`config.mk`:
```
export PLATFORM = ihp-sg13g2
export DESIGN_NAME = key_mode_ctrl
export DESIGN_NICKNAME = d
export VERILOG_FILES = /design/src/rtl/key_mode_pkg.sv /design/src/rtl/key_debounce.sv /design/src/rtl/key_mode_ctrl.sv
export SDC_FILE = /design/constraint.sdc
export NUM_CORES = 1
export LEC_CHECK = 0
export BUFFER_PORTS_ARGS = -buffer_cell sg13g2_buf_2
export CORE_UTILIZATION = 35
export DETAILED_ROUTE_END_ITERATION = 12
export GPL_TIMING_DRIVEN = 0
export PLACE_DENSITY = 0.51
export SYNTH_ARGS = -nofsm -noshare
export SYNTH_HDL_FRONTEND = slang
export SYNTH_SLANG_ARGS = --single-unit
```
`constraint.sdc`:
```
create_clock -name clk -period 2.1 [get_ports clk]
set_input_delay 0.105 -clock clk [delete_from_list [all_inputs] [get_ports clk]]
set_output_delay 0.105 -clock clk [all_outputs]
set_load 0.01 [all_outputs]
```
`src/rtl/key_mode_pkg.sv`:
```
`default_nettype none
// +--------------------------------------------------------------------------+
// | key_mode_pkg                                                             |
// | Lighting-mode constants and classifier state encoding for key_mode_ctrl. |
// | Revision: 1.0                                                            |
// +--------------------------------------------------------------------------+
package key_mode_pkg;

    localparam int unsigned MODE_OFF         = 0;
    localparam int unsigned MODE_BREATH_SLOW = 1;
    localparam int unsigned MODE_BREATH_FAST = 2;
    localparam int unsigned MODE_ON          = 3;

    localparam int unsigned STATE_W = 2;
    typedef logic [STATE_W-1:0] state_t;

    localparam state_t c_ST_IDLE      = 2'd0;
    localparam state_t c_ST_PRESSED   = 2'd1;
    localparam state_t c_ST_LONG_HELD = 2'd2;

endpackage
`default_nettype wire

```
`src/rtl/key_debounce.sv`:
```
`default_nettype none
// +--------------------------------------------------------------------------+
// | key_debounce                                                             |
// | Two-flop synchroniser and restart-on-glitch debounce of an active-low    |
// | push button; key_level is the debounced pressed level.                   |
// | Revision: 1.0                                                            |
// +--------------------------------------------------------------------------+
module key_debounce #(
    parameter int DB_CYC = 1_000_000
) (
    input  logic clk,
    input  logic rst_n,
    input  logic key_n,
    output logic key_level
);

    localparam int                 c_CNT_W    = (DB_CYC > 1) ? $clog2(DB_CYC) : 1;
    localparam logic [c_CNT_W-1:0] c_CNT_LAST = c_CNT_W'(DB_CYC - 1);

    logic               r_sync1;
    logic               r_sync2;
    logic               r_level;
    logic [c_CNT_W-1:0] r_cnt;
    logic               w_press;

    // Flops idle high so a reset never looks like a press.
    always_ff @(posedge clk or negedge rst_n) begin
        if (!rst_n) begin
            r_sync1 <= 1'b1;
            r_sync2 <= 1'b1;
        end else begin
            r_sync1 <= key_n;
            r_sync2 <= r_sync1;
        end
    end

    assign w_press = ~r_sync2;

    // Any sample agreeing with the current level restarts the window.
    always_ff @(posedge clk or negedge rst_n) begin
        if (!rst_n) begin
            r_cnt   <= '0;
            r_level <= 1'b0;
        end else if (w_press == r_level) begin
            r_cnt <= '0;
        end else if (r_cnt == c_CNT_LAST) begin
            r_cnt   <= '0;
            r_level <= w_press;
        end else begin
            r_cnt <= r_cnt + c_CNT_W'(1);
        end
    end

    assign key_level = r_level;

endmodule
`default_nettype wire

```
`src/rtl/key_mode_ctrl.sv`:
```
`default_nettype none
// +--------------------------------------------------------------------------+
// | key_mode_ctrl                                                            |
// | Debounced button press classifier (short/long) driving the lighting-mode |
// | register consumed by the breathing-LED stage.                            |
// | Revision: 1.0                                                            |
// +--------------------------------------------------------------------------+
module key_mode_ctrl
    import key_mode_pkg::*;
#(
    parameter int DB_CYC    = 1_000_000,
    parameter int LONG_CYC  = 50_000_000,
    parameter int NUM_MODES = 4,
    parameter int MODE_W    = 2
) (
    input  logic              clk,
    input  logic              rst_n,
    input  logic              key_n,
    output logic              key_level,
    output logic              key_short,
    output logic              key_long,
    output logic [MODE_W-1:0] mode,
    output logic              led_en
);

    localparam int                  c_HOLD_W    = $clog2(LONG_CYC);
    localparam logic [c_HOLD_W-1:0] c_HOLD_LAST = c_HOLD_W'(LONG_CYC - 1);
    localparam logic [MODE_W-1:0]   c_MODE_OFF  = MODE_W'(MODE_OFF);
    localparam logic [MODE_W-1:0]   c_MODE_LAST = MODE_W'(NUM_MODES - 1);

    logic                w_level;
    state_t              r_state;
    state_t              w_state_nxt;
    logic [c_HOLD_W-1:0] r_hold;
    logic [c_HOLD_W-1:0] w_hold_nxt;
    logic                r_short;
    logic                r_long;
    logic                w_short_nxt;
    logic                w_long_nxt;
    logic [MODE_W-1:0]   r_mode;
    logic [MODE_W-1:0]   w_mode_nxt;
    logic                r_led_en;

    key_debounce #(
        .DB_CYC (DB_CYC)
    ) u_debounce (
        .clk       (clk),
        .rst_n     (rst_n),
        .key_n     (key_n),
        .key_level (w_level)
    );

    always_ff @(posedge clk or negedge rst_n) begin
        if (!rst_n) begin
            r_state  <= c_ST_IDLE;
            r_hold   <= '0;
            r_short  <= 1'b0;
            r_long   <= 1'b0;
            r_mode   <= c_MODE_OFF;
            r_led_en <= 1'b0;
        end else begin
            r_state  <= w_state_nxt;
            r_hold   <= w_hold_nxt;
            r_short  <= w_short_nxt;
            r_long   <= w_long_nxt;
            r_mode   <= w_mode_nxt;
            r_led_en <= (w_mode_nxt != c_MODE_OFF);
        end
    end

    always_comb begin
        w_state_nxt = r_state;
        w_hold_nxt  = r_hold;
        w_short_nxt = 1'b0;
        w_long_nxt  = 1'b0;
        w_mode_nxt  = r_mode;

        case (r_state)
            c_ST_IDLE: begin
                if (w_level) begin
                    w_state_nxt = c_ST_PRESSED;
                    w_hold_nxt  = '0;
                end
            end
            c_ST_PRESSED: begin
                // Release is tested first so it wins over the long threshold.
                if (!w_level) begin
                    w_state_nxt = c_ST_IDLE;
                    w_short_nxt = 1'b1;
                end else if (r_hold == c_HOLD_LAST) begin
                    w_state_nxt = c_ST_LONG_HELD;
                    w_long_nxt  = 1'b1;
                end else begin
                    w_hold_nxt = r_hold + c_HOLD_W'(1);
                end
            end
            c_ST_LONG_HELD: begin
                if (!w_level) begin
                    w_state_nxt = c_ST_IDLE;
                end
            end
            default: begin
                w_state_nxt = c_ST_IDLE;
            end
        endcase

        if (w_short_nxt) begin
            w_mode_nxt = (r_mode == c_MODE_LAST) ? c_MODE_OFF : r_mode + MODE_W'(1);
        end else if (w_long_nxt) begin
            w_mode_nxt = c_MODE_OFF;
        end
    end

    assign key_level = w_level;
    assign key_short = r_short;
    assign key_long  = r_long;
    assign mode      = r_mode;
    assign led_en    = r_led_en;

endmodule
`default_nettype wire
```
Word-level counts from Yosys, hierarchy flattened
Cells that the tools add are included.

Add/sub/neg operators: 3. Equal/unequal tests: 11. Multiplexer cells: 19. Bitwise operators: 2. Reduce and logical (&&, ||, !) cells: 6.

Operators by type and width (count): 26-bit 2-to-1 mux (3); 26-bit one-hot mux with 2 select lines (1); 20-bit 2-to-1 mux (2); 26-bit by 1-bit adder with 26-bit output, second input constant (1); 26-bit equality test, second input constant (1); 20-bit by 1-bit adder with 20-bit output, second input constant (1); 20-bit equality test, second input constant (1); 2-bit 2-to-1 mux (7); 2-bit one-hot mux with 3 select lines (1); 1-bit 2-to-1 mux (5); 2-bit equality test, second input constant (2); 2-bit by 1-bit inequality test with 1-bit output, second input constant (2); 2-bit inequality test, second input constant (2); 4-bit AND reduction (1); 2-bit nonzero test (2); 3-bit inequality test, second input constant (1); 3-bit AND reduction (1); 2-bit by 1-bit adder with 2-bit output, second input constant (1); 2-bit by 1-bit equality test with 1-bit output, second input constant (1); 2-bit logical NOT (1); 1-bit inverter (2); 2-bit AND reduction (1); 1-bit equality test (1).

Register bits: 56. Input bits: 3. Output and inout port bits: 6.

Depth between registers and ports, before layout
Gate-level depths: netlist of run 1.

Depth in word-level cells: 7. Depth in mapped cells: 7. Depth with buffers taken out: 5.

Modules after synthesis
A second synthesis of run 1 with hierarchy kept.

Cells, all modules: 331. Area total of the unflattened synthesis: 5521.2 µm².

By module, submodules not included: key_mode_ctrl (times used 1, cells each 219, area each 3474.5 µm², seq. area each 1616.6 µm²); key_debounce (times used 1, cells each 112, area each 2046.6 µm², seq. area each 1126.7 µm²).

Worst setup path after synthesis of run 1
OpenSTA, ideal clock, no wires.

Path kind: reg2reg. Start: reg u_debounce.r_level, in the netlist u_debounce.key_level. End: reg r_hold[25]. Setup time: 0.120 ns. Arrival: 1.059 ns. Data required time: 1.980 ns. Path slack: 0.921 ns. Stages on the path, launching flop included: 7. Path buffers: 1. Cells stage by stage: dfrbpq_1 > nor2b_2 > nand4_1 > buf_4 > nor4_2 > a21oi_1 > nand2b_1.

Longest elaborated chain between the ends: 2. Elaborated cells on any way between the ends: 3. Classes of those cells: 2 x eq/ne; 1 x reduce/logical.

RTL lines: start, declared (line key_debounce.sv:22) `logic r_level;`; start signal, assigned (line key_debounce.sv:48) `r_level <= w_press;`; 2-bit by 1-bit inequality test with 1-bit output (no line); 4-bit AND reduction (no line) (*); end signal, assigned (line key_mode_ctrl.sv:63) `r_hold <= w_hold_nxt;`; end, declared (line key_mode_ctrl.sv:34) `logic [c_HOLD_W-1:0] r_hold;`.

Mark *: on every way between the ends. The rest lies on a longest branch, timed or not. A chain may end at the register's enable or synchronous reset.

Worst setup path after layout of run 1
Start: reg r_hold[4]. End: reg r_hold[25].

Longest elaborated chain between the ends: 4. Elaborated cells on any way between the ends: 7. Classes of those cells: 1 x add/sub; 2 x eq/ne; 3 x mux; 1 x reduce/logical.

RTL lines: 26-bit by 1-bit adder with 26-bit output (line key_mode_ctrl.sv:94) `w_hold_nxt = r_hold + c_HOLD_W'(1);`; 26-bit 2-to-1 mux (line key_mode_ctrl.sv:90) `end else if (r_hold == c_HOLD_LAST) begin`; 26-bit 2-to-1 mux (line key_mode_ctrl.sv:87) `if (!w_level) begin`; 26-bit one-hot mux with 2 select lines (line key_mode_ctrl.sv:78) `case (r_state)`.

Parallel ways exist; a longest one is shown, timed or not. The select of a mux whose other input is x is not followed.

==> results of run 1 <==
## cells by family after synthesis
group                     count (synthesis)  share of synthesized area, %
AOI/OAI and AO/OA                        18                          3.38
xor gates and xnor gates                 36                          10.3
buffers and inverters                    22                          3.31
DFF                                      56                          53.8
muxes                                     3                          1.07
and+or+nand+nor                         151                          28.2
## routing by layer
| layer | vias up | wire length (um) | GRT usage (%) |
|---|---|---|---|
| Metal1 | 1095 | - | - |
| Metal5 | - | 0 | 0 |
| Metal4 | 0 | 15 | 0 |
| Metal2 | 928 | 4030 | 12.0 |
| Metal3 | 4 | 3680 | 7.74 |
## power by group
| part | total, mW | internal, mW | switching, mW |
|---|---|---|---|
| combinational | 0.0292 | 0.00836 | 0.0208 |
| sequential | 1.44 | 1.44 | 0.00350 |
| clock | 0.385 | 0.158 | 0.226 |
| total | 1.86 | 1.61 | 0.250 |
## final cells by class
class                   instances  share of cell area [%]
plain buffers                  11                    2.00
clock buffers                   9                    2.40
inverters                      11                    1.10
multi-input cells             208                    40.2
flip-flops and latches         56                    50.5
repair buffers                 25                    3.77
## Yosys cell counts (5+ instances only)
cell and count:
nand3_1 19, inv_1 11, xnor2_1 18, a21oi_1 9, and2_1 5, xor2_1 18
nand2_1 13, nand4_1 15, o21ai_1 6, nor3_1 10, nand2b_1 7, dfrbpq_1 56
and3_1 7, nor2_1 50, nor4_1 8
## per-stage QoR
step           utilization (%)  hold slack [ns]  instance area (um^2)  power (mW)  instances
6_report                  38.6            0.208                  5430        1.86        320
5_1_grt                   38.6            0.222                  5430        1.92        320
4_1_cts                   38.6            0.212                  5430        1.87        320
3_5_place_dp              37.6            0.200                  5290        1.49        310
3_3_place_gp              36.8            0.205                  5170        1.49        294
2_1_floorplan                -            0.156                  5100        1.47        286
## how the worst max path moves through the flow
stage	slack [ns]	endpoint	start
after floorplan	0.92	r_hold[25]$_DFFE_PN0P_	u_debounce.key_level$_DFFE_PN0P_
after global placement	0.74	u_debounce.r_cnt[9]$_DFF_PN0_	u_debounce.r_cnt[0]$_DFF_PN0_
after detailed placement	0.59	r_hold[21]$_DFFE_PN0P_	u_debounce.key_level$_DFFE_PN0P_
after CTS	0.58	r_hold[21]$_DFFE_PN0P_	u_debounce.key_level$_DFFE_PN0P_
after global routing	0.46	r_hold[21]$_DFFE_PN0P_	u_debounce.key_level$_DFFE_PN0P_
final	0.63	r_hold[25]$_DFFE_PN0P_	r_hold[4]$_DFFE_PN0P_
## sequential cells by signal, summed over array words and instances, names as in the netlist
name	count
u_debounce.r_sync2	1
r_state	2
mode	2
u_debounce.r_cnt	20
key_short	1
u_debounce.r_sync1	1
led_en	1
r_hold	26
key_long	1
u_debounce.key_level	1
## repair_timing
action,in CTS,in global routing
hold endpoints to repair,1,0
resized for setup,0,0
hold buffers,1,0
==> impl_metrics.csv, run 1 <==
group,metric,value,unit
sta,max-slew-margin-rel,87.7,%
setup_path,endpoint_kind,"register",
detailed_routing,drc,0,
floorplan,start_util,36.2,%
floorplan,num_rows,31,
final_layout,multiInputGateArea,2180,um^2
final_layout,layout_common_cells,"dfrbpq_1, nor2_1, buf_1",
clock_network,postCtsSetupRepairBufs,0,
global_routing,gr-total-overflow,0,
sta,rsz0062_at_grt,"no",
hold_path,hold_path_class,"reg -> reg",
detailed_routing,drt-initial-drc-count,120,
place,place_worst_setup_slack,0.589,ns
sta,fin_setup_tns,0,ns
setup_path,path_class,"reg -> reg",
logic_synthesis,synth_ff_type,"dfrbpq_1",
detailed_routing,vias,2027,
logic_synthesis,ys_types,30,
sta,final-setup-viol-count,0,
clock_network,clock-root-buffer,"buf_4",
detailed_routing,wl,7.72,mm
clock_network,htreeDepth,3,
setup_path,cpLargestDelayFamily,"simple AND/OR/NAND/NOR gates",
sta,period_share,70.1,%
floorplan,io_pins,9,
pwr,irDropWorstVdd,3.86,mV
logic_synthesis,yosys.area.top_type_share,53.8,%
sta,drv_fanout,0,
setup_path,cp_max_fo,8,
logic_synthesis,synth_area_leaders,"dfrbpq_1, nor2_1, xnor2_1, xor2_1, nand3_1",
logic_synthesis,yosys.area.top_type,"dfrbpq_1",
pwr,power_density,342,nW/um^2
final_layout,antennaDiodeCount,0,
place,gp_congestion,0.450,
setup_path,r2r-end,"r_hold[25]$_DFFE_PN0P_",
setup_path,r2r_cells,7,
setup_path,crit_path_max_incr_delay,0.24,ns
clock_network,clk_latency,0.24,ns
logic_synthesis,yosysWarnings,1,
setup_path,worstPathRequired,2.22,ns
final_layout,drive_gt1_share,10.3,%
floorplan,tap_cells,0,
final_layout,finalNetCount,325,
logic_synthesis,netlist_instances,286,
setup_path,reg2reg_from,"r_hold[4]$_DFFE_PN0P_",
setup_path,r2r_slack,0.63,ns
sta,slew_violations,0,
detailed_routing,firstDrtPassIters,4,
detailed_routing,postRouteAntennaNets,0,
setup_path,slowest_stage,"dfrbpq_1",
logic_synthesis,yosysSeqAreaShare,53.8,%
clock_network,ctsLongestPathBuffers,2,
setup_path,arrival,1.60,ns
global_routing,grt_max_degree,9,
setup_path,crit_path_start_kind,"register",
run,maxCapViolCount,0,
run_status,status,"finished, final reports clean",
place,port_buffers,8,
global_routing,grt.total_usage,4.82,%
global_routing,antenna_found_initial,0,
sta,finalCriticalPeriod,1.47,ns
final_layout,area_growth,6.59,%
clock_network,cts_made_buffers,9,
logic_synthesis,syn_avg_cell_area,17.8,um^2
detailed_routing,viasPerCell,6.33,
final_layout,seq_area,2740,um^2
global_routing,grt_pass1_wl,13.3,mm
sta,skew,0.00725,ns
clock_network,clk_pin_slew_worst_paths,0.06,ns
floorplan,die_width,156,um
sta,finalHoldViolCount,0,
detailed_routing,wl_per_cell,24.1,um
hold_path,min_from,"u_debounce.r_sync1$_DFF_PN1_",
setup_path,cp_num_buf_inv,2,
sta,max_freq,0.679,GHz
clock_network,cts.sinks,56,
clock_network,cts_tree,"built",
floorplan,die_y,156,um
final_layout,final_common_cell,"dfrbpq_1",
place,place_hpwl,5.48,mm
setup_path,crit_chain,"and4_2 -> nand4_1 -> buf_4 -> buf_1 -> nor4_2 -> a21oi_1 -> nand2b_1",
sta,worst_pin_slew,0.310,ns
setup_path,crit_cells,7,
logic_synthesis,ys_ff_latch,56,
global_routing,grt_pass1_vias,2232,
hold_path,worstHoldEndpoint,"u_debounce.r_sync2$_DFF_PN1_",
logic_synthesis,syn-cell-area,5100,um^2
floorplan,core,14100,um^2
hold_path,worstHoldPathCells,0,
logic_synthesis,syn_nets,289,
sta,finalWorstSetupSlack,0.628,ns
pwr,leakagePower,555,nW
final_layout,n_fill_cell,893,
floorplan,die-area,24200,um^2
Note: power is estimated with default switching activity, not from simulation.
==> run 2: changes to the inputs <==
--- a/config.mk
+++ b/config.mk
@@ -5,6 +5,7 @@
 export SDC_FILE = /design/constraint.sdc
 export NUM_CORES = 1
 export LEC_CHECK = 0
+export ABC_AREA = 1
 export BUFFER_PORTS_ARGS = -buffer_cell sg13g2_buf_2
 export CORE_UTILIZATION = 35
 export DETAILED_ROUTE_END_ITERATION = 12
==> constraint.sdc (replaced) <==
create_clock -name clk -period 1.4 [get_ports clk]
set_input_delay 0.07 -clock clk [delete_from_list [all_inputs] [get_ports clk]]
set_output_delay 0.07 -clock clk [all_outputs]
set_load 0.01 [all_outputs]
==> impl_metrics.csv, run 2 <==
group,metric,value,unit
pwr,power_density,511,nW/um^2
setup_path,reg2reg_from,"r_hold[0]$_DFFE_PN0P_",
final_layout,drive_gt1_share,19.5,%
floorplan,die-area,22800,um^2
setup_path,path_class,"reg -> reg",
hold_path,worstHoldEndpoint,"u_debounce.r_sync2$_DFF_PN1_",
setup_path,endpoint_kind,"register",
detailed_routing,wl_per_cell,20.0,um
final_layout,largestRegisters,"r_hold: 26 flops, u_debounce.r_cnt: 20 flops",
logic_synthesis,yosys.area_share.simple,32.1,%
clock_network,clk_latency,0.23,ns
sta,skew,0.00845,ns
final_layout,top_register,"r_hold",
floorplan,num_rows,30,
clock_network,ctsLongestPathBuffers,2,
final_layout,multiInputGateArea,1830,um^2
sta,timing.hold.ws,0.199,ns
detailed_routing,highest_layer,"Metal4",
floorplan,die_width,151,um
sta,rsz0062_at_grt,"yes",
setup_path,worstPathRequired,1.51,ns
detailed_routing,firstDrtPassIters,4,
logic_synthesis,yosysWarnings,1,
place,place_hpwl,5.20,mm
logic_synthesis,synth_commonest_cells,"dfrbpq_1, nor2_1, inv_1, nor3_1, nand2_1",
run,maxCapViolCount,0,
clock_network,cts_tree,"built",
setup_path,crit_path_max_incr_delay,0.20,ns
global_routing,grt.total_usage,5.02,%
floorplan,die_y,151,um
setup_path,arrival,1.64,ns
logic_synthesis,yosysMostFrequentCell,"dfrbpq_1",
logic_synthesis,synth_compound_area_share,2.96,%
final_layout,final_common_cell,"buf_1",
detailed_routing,dr_wl_metal4,50,um
sta,worst_pin_slew,0.515,ns
logic_synthesis,yosys.area.top_type,"dfrbpq_1",
clock_network,clk_pin_slew_worst_paths,0.05,ns
detailed_routing,wl,7.50,mm
detailed_routing,vias,2074,
logic_synthesis,yosys-mux-area-fraction,0.384,%
setup_path,crit_path_start_kind,"register",
final_layout,n_fill_cell,812,
sta,max_freq,0.651,GHz
global_routing,grt_pass1_wl,13.1,mm
clock_network,htreeDepth,3,
logic_synthesis,synth_area_leaders,"dfrbpq_1, nor2_1, nor3_1, inv_1, nand2_1",
floorplan,core,13100,um^2
detailed_routing,viasPerCell,5.53,
floorplan,io_pins,9,
clock_network,cts.sinks,56,
final_layout,layout.cells.non_filler,375,
final_layout,area_growth,17.7,%
place,place_inst,318,
pwr,leakagePower,493,nW
place,place_worst_setup_slack,-0.383,ns
detailed_routing,postRouteAntennaNets,0,
final_layout,finalNetCount,374,
logic_synthesis,synth_ff_type,"dfrbpq_1",
global_routing,antenna_found_initial,0,
sta,finalWorstSetupSlack,-0.136,ns
detailed_routing,wl_metal2,3.99,mm
sta,drv_fanout,0,
setup_path,cpLargestDelayFamily,"simple AND/OR/NAND/NOR gates",
logic_synthesis,synth_comb_area_leader,"simple AND/OR/NAND/NOR gates",
clock_network,cts_made_buffers,9,
hold_path,hold_path_class,"reg -> reg",
sta,slew_violations,0,
final_layout,layout_common_cells,"buf_1, nor2_1, dfrbpq_1",
logic_synthesis,yosysSeqAreaShare,58.1,%
final_layout,antennaDiodeCount,0,
detailed_routing,wl_metal3,3.46,mm
logic_synthesis,syn_nets,300,
logic_synthesis,syn-cell-area,4720,um^2
final_layout,largest_reg_flops,26,
global_routing,grt_max_degree,9,
global_routing,grt_pass1_vias,2296,
sta,period_share,110,%
clock_network,clock-root-buffer,"buf_4",
global_routing,gr-total-overflow,0,
setup_path,crit_chain,"nand2_2 -> nor2b_2 -> nand4_1 -> nor2b_1 -> nand3b_1 -> nor2b_1 -> nand2_1 -> nor2_2 -> nand2_2 -> nor4_2 -> buf_2 -> nand3_1 -> a21oi_1",
setup_path,r2r_cells,13,
logic_synthesis,netlist_instances,297,
detailed_routing,drt-initial-drc-count,80,
pwr,irDropWorstVdd,6.24,mV
logic_synthesis,syn_avg_cell_area,15.9,um^2
sta,finalCriticalPeriod,1.54,ns
sta,final-setup-viol-count,18,
hold_path,min_from,"u_debounce.r_sync1$_DFF_PN1_",
floorplan,tap_cells,0,
setup_path,cp_max_fo,6,
logic_synthesis,ys_types,26,
floorplan,start_util,36.0,%
place,gp_congestion,0.465,
setup_path,slowest_stage,"dfrbpq_2",
logic_synthesis,ys_ff_latch,56,
sta,max-slew-margin-rel,79.5,%
logic_synthesis,yosys.area.top_type_share,58.1,%
sta,finalHoldViolCount,0,
run_status,status,"finished with violations",
logic_synthesis,yosys.area_share.xor_xnor,0.922,%
setup_path,cp_num_buf_inv,1,
run_status,failed_checks,"setup timing",
setup_path,r2r-end,"r_hold[23]$_DFFE_PN0P_",
detailed_routing,drc,0,
final_layout,seq_area,2750,um^2
place,port_buffers,8,
hold_path,worstHoldPathCells,0,
setup_path,r2r_slack,-0.14,ns
-- run 2: cell types whose count changed in the layout (fill, tap and decap cells not counted), sizes merged, moves of 9 or more --
cell   previous run  this run
xnor2            18         2
nand2            13        36
nand3            19        10
xor2             18         1
inv              11        44
nor2b             1        10
nor3             12        43
nand4            15         4
buf              44        80
-- run 2: logic make-up after synthesis --
kind of cell,count (synthesis)
AND/OR/NAND/NOR,175
flip-flops,56
buffers and inverters,47
AO/OA/AOI/OAI,15
XOR/XNOR,3
multiplexers,1
-- run 2: how the worst max path moves through the flow --
| stage | from | to | slack (ns) | cells past startpoint |
|---|---|---|---|---|
| detailed placement | r_hold[0]$_DFFE_PN0P_ | r_hold[22]$_DFFE_PN0P_ | -0.38 | 13 |
| global placement | r_hold[0]$_DFFE_PN0P_ | r_hold[22]$_DFFE_PN0P_ | -0.39 | 13 |
| finish | r_hold[0]$_DFFE_PN0P_ | r_hold[23]$_DFFE_PN0P_ | -0.14 | 13 |
| global route | r_hold[0]$_DFFE_PN0P_ | r_hold[24]$_DFFE_PN0P_ | -0.32 | 13 |
| CTS | u_debounce.r_cnt[1]$_DFF_PN0_ | u_debounce.r_cnt[19]$_DFF_PN0_ | -0.24 | 11 |
| floorplan | u_debounce.r_cnt[1]$_DFF_PN0_ | u_debounce.r_cnt[19]$_DFF_PN0_ | -0.15 | 11 |
-- run 2: final cells by class --
type	count	area share [%]
multi-input combinational	194	32.9
timing repair buffer	63	9.44
inverter	44	4.51
buffer	3	0.424
clock buffer	15	3.13
sequential	56	49.6
-- run 2: per-stage QoR --
step | setup TNS (ns) | total power, mW | utilization, % | instance area, um^2
final | -1.57 | 2.84 | 42.4 | 5560
after global routing | -5.97 | 2.92 | 42.4 | 5560
after CTS | -3.12 | 2.87 | 42.3 | 5550
after detailed placement | -6.05 | 2.24 | 37.3 | 4900
after global placement | -6.12 | 2.23 | 36.6 | 4800
after floorplan | -0.739 | 2.21 | - | 4730
-- run 2: routing by layer --
metal	vias up	GRT usage, %
Metal1	1146	-
Metal2	914	12.0
Metal3	14	8.43
Metal4	0	0
Metal5	-	0
-- run 2: what timing repair did --
action,in CTS,in global routing
endpoints found under the setup margin,30,40
hold buffers,1,0
setup buffers,51,7
pin swaps,19,21
endpoints found under the hold margin,1,0
resized for setup,25,17
-- run 2: report_power, final --
group	total (mW)	switching [mW]	internal, mW
sequential	2.16	0.00288	2.16
combinational	0.0511	0.0352	0.0159
clock	0.624	0.338	0.285
total	2.84	0.376	2.46
==> run 3: changes to the inputs <==
--- a/config.mk
+++ b/config.mk
@@ -7,10 +7,10 @@
 export LEC_CHECK = 0
 export ABC_AREA = 1
 export BUFFER_PORTS_ARGS = -buffer_cell sg13g2_buf_2
-export CORE_UTILIZATION = 35
+export CORE_UTILIZATION = 55
 export DETAILED_ROUTE_END_ITERATION = 12
 export GPL_TIMING_DRIVEN = 0
-export PLACE_DENSITY = 0.51
+export PLACE_DENSITY = 0.75
 export SYNTH_ARGS = -nofsm -noshare
 export SYNTH_HDL_FRONTEND = slang
 export SYNTH_SLANG_ARGS = --single-unit
==> impl_metrics.csv, run 3 (synthesis gave the netlist of run 2 again) <==
group,metric,value,unit
clock_network,clk_latency,0.24,ns
final_layout,final_common_cell,"buf_1",
floorplan,start_util,56.5,%
floorplan,die-area,16300,um^2
sta,finalWorstSetupSlack,-0.411,ns
run_status,failed_checks,"setup timing",
pwr,irDropWorstVdd,4.81,mV
hold_path,hold_path_class,"in -> async",
final_layout,seq_area,2760,um^2
pwr,p_clk_share,22.0,%
floorplan,die_y,128,um
setup_path,endpoint_kind,"register",
global_routing,grt_pass1_wl,13.9,mm
final_layout,top_register,"r_hold",
detailed_routing,dr_wl_metal4,609,um
final_layout,area_growth,26.6,%
clock_network,htreeDepth,3,
floorplan,io_pins,9,
global_routing,grt.total_usage,7.66,%
run,maxCapViolCount,0,
final_layout,utilization,71.5,%
sta,max_freq,0.552,GHz
place,place_hpwl,5.03,mm
detailed_routing,wl,8.66,mm
detailed_routing,wl_metal3,3.60,mm
clock_network,clock-root-buffer,"buf_4",
pwr,power.share.switching,13.3,%
detailed_routing,wl_per_cell,21.3,um
floorplan,tap_cells,0,
run_status,status,"finished with violations",
clock_network,cts_tree,"built",
setup_path,arrival,1.93,ns
final_layout,largestRegisters,"r_hold: 26 flops, u_debounce.r_cnt: 20 flops",
floorplan,die_width,128,um
global_routing,grt_max_degree,9,
pwr,seqPwrFrac,76.2,%
final_layout,layout_common_cells,"buf_1, dfrbpq_1, nor2_1",
place,port_buffers,8,
final_layout,largest_reg_flops,26,
pwr,p_comb_share,1.8,%
sta,finalHoldViolCount,0,
final_layout,layout.cells.non_filler,406,
final_layout,finalNetCount,405,
final_layout,antennaDiodeCount,0,
detailed_routing,viasPerCell,5.84,
detailed_routing,postRouteAntennaNets,0,
final_layout,n_fill_cell,362,
setup_path,cp_max_fo,3,
place,gp_congestion,0.484,
final_layout,multiInputGateArea,1940,um^2
sta,drv_fanout,0,
setup_path,worstPathRequired,1.52,ns
detailed_routing,drc,0,
detailed_routing,firstDrtPassIters,4,
setup_path,path_class,"reg -> reg",
place,place_inst,318,
place,place_worst_setup_slack,-0.421,ns
global_routing,metal4_usage,0.883,%
pwr,p_int,2.46,mW
detailed_routing,wl_metal2,4.45,mm
global_routing,grt_pass1_vias,2432,
global_routing,antenna_found_initial,0,
setup_path,crit_path_start_kind,"register",
sta,timing.hold.ws,0.154,ns
sta,skew,0.00831,ns
detailed_routing,vias,2373,
global_routing,busiest_layer,"Metal2",
pwr,switchingPower,0.378,mW
sta,rsz0062_at_grt,"yes",
sta,worst_pin_slew,0.261,ns
floorplan,num_rows,24,
final_layout,drive_gt1_share,26.4,%
sta,final-setup-viol-count,34,
sta,finalCriticalPeriod,1.81,ns
clock_network,cts_made_buffers,9,
clock_network,ctsLongestPathBuffers,2,
global_routing,grtUsagemetal3,11.5,%
global_routing,gr-total-overflow,0,
detailed_routing,drt-initial-drc-count,112,
pwr,leakagePower,186,nW
pwr,power_density,475,nW/um^2
clock_network,clk_pin_slew_worst_paths,0.06,ns
clock_network,cts.sinks,56,
floorplan,core,8360,um^2
sta,max-slew-margin-rel,89.6,%
sta,period_share,129,%
sta,slew_violations,0,
global_routing,grtUsagemetal2,19.3,%
setup_path,r2r_cells,13,
-- run 3: critical path, cell delays in order (launching register included) --
cell      delay [ns]
dfrbpq_2        0.21
nor2b_2         0.12
nand4_1         0.13
nor2b_1         0.18
nand3b_1        0.18
nor2b_1         0.12
buf_1           0.11
nand3_1         0.17
buf_1           0.12
buf_1           0.06
buf_1           0.06
buf_1           0.06
o21ai_1         0.11
nor2_1          0.07
-- run 3: final cells by class --
type	instances	area share (%)
buffer	3	0.638
clock buffer	15	2.91
inverter	44	4.25
multi-input combinational	194	32.5
sequential	56	46.1
timing repair buffer	94	13.6
-- run 3: path summary, 6_finish.rpt --
kind	start	to	slack, ns
worst max-delay path	r_hold[2]$_DFFE_PN0P_	r_hold[13]$_DFFE_PN0P_	-0.41
worst min-delay path	rst_n	u_debounce.r_sync2$_DFF_PN1_	0.15
worst max register to register	r_hold[2]$_DFFE_PN0P_	r_hold[13]$_DFFE_PN0P_	-0.41
worst min register to register	u_debounce.r_sync1$_DFF_PN1_	u_debounce.r_sync2$_DFF_PN1_	0.20
max in group asynchronous	rst_n	u_debounce.r_cnt[1]$_DFF_PN0_	0.94
min in group clk	u_debounce.r_sync1$_DFF_PN1_	u_debounce.r_sync2$_DFF_PN1_	0.20
-- run 3: routing by layer --
metal / vias to the layer above / part of all wire [%]
Metal1: 1218 / -
Metal2: 1071 / 51
Metal3: 84 / 42
Metal4: 0 / 7.0
Metal5: - / 0
-- run 3: through the flow --
step / TNS, ns / power (mW) / area (um^2)
final: -7.08 / 2.84 / 5980
after global routing: -10.52 / 2.90 / 5980
after CTS: -3.96 / 2.84 / 5780
after detailed placement: -4.88 / 2.24 / 4900
after global placement: -3.85 / 2.23 / 4800
after floorplan: -0.739 / 2.21 / 4730
-- run 3: power groups by stage --
stage	logic, mW	registers (mW)	clock network, mW
6_report	0.0514	2.16	0.626
4_1_cts	0.0482	2.16	0.629
2_1_floorplan	0.0102	2.20	0
5_1_grt	0.0569	2.16	0.685
3_3_place_gp	0.0340	2.20	0
3_5_place_dp	0.0425	2.19	0
-- run 3: what timing repair did --
| action | in CTS | in global routing |
|---|---|---|
| gates resized for setup | 33 | 48 |
| pin swaps | 24 | 36 |
| hold endpoints to repair | 1 | 0 |
| setup buffers | 82 | 27 |
| hold buffers | 1 | 0 |
| endpoints found under the setup margin | 24 | 43 |
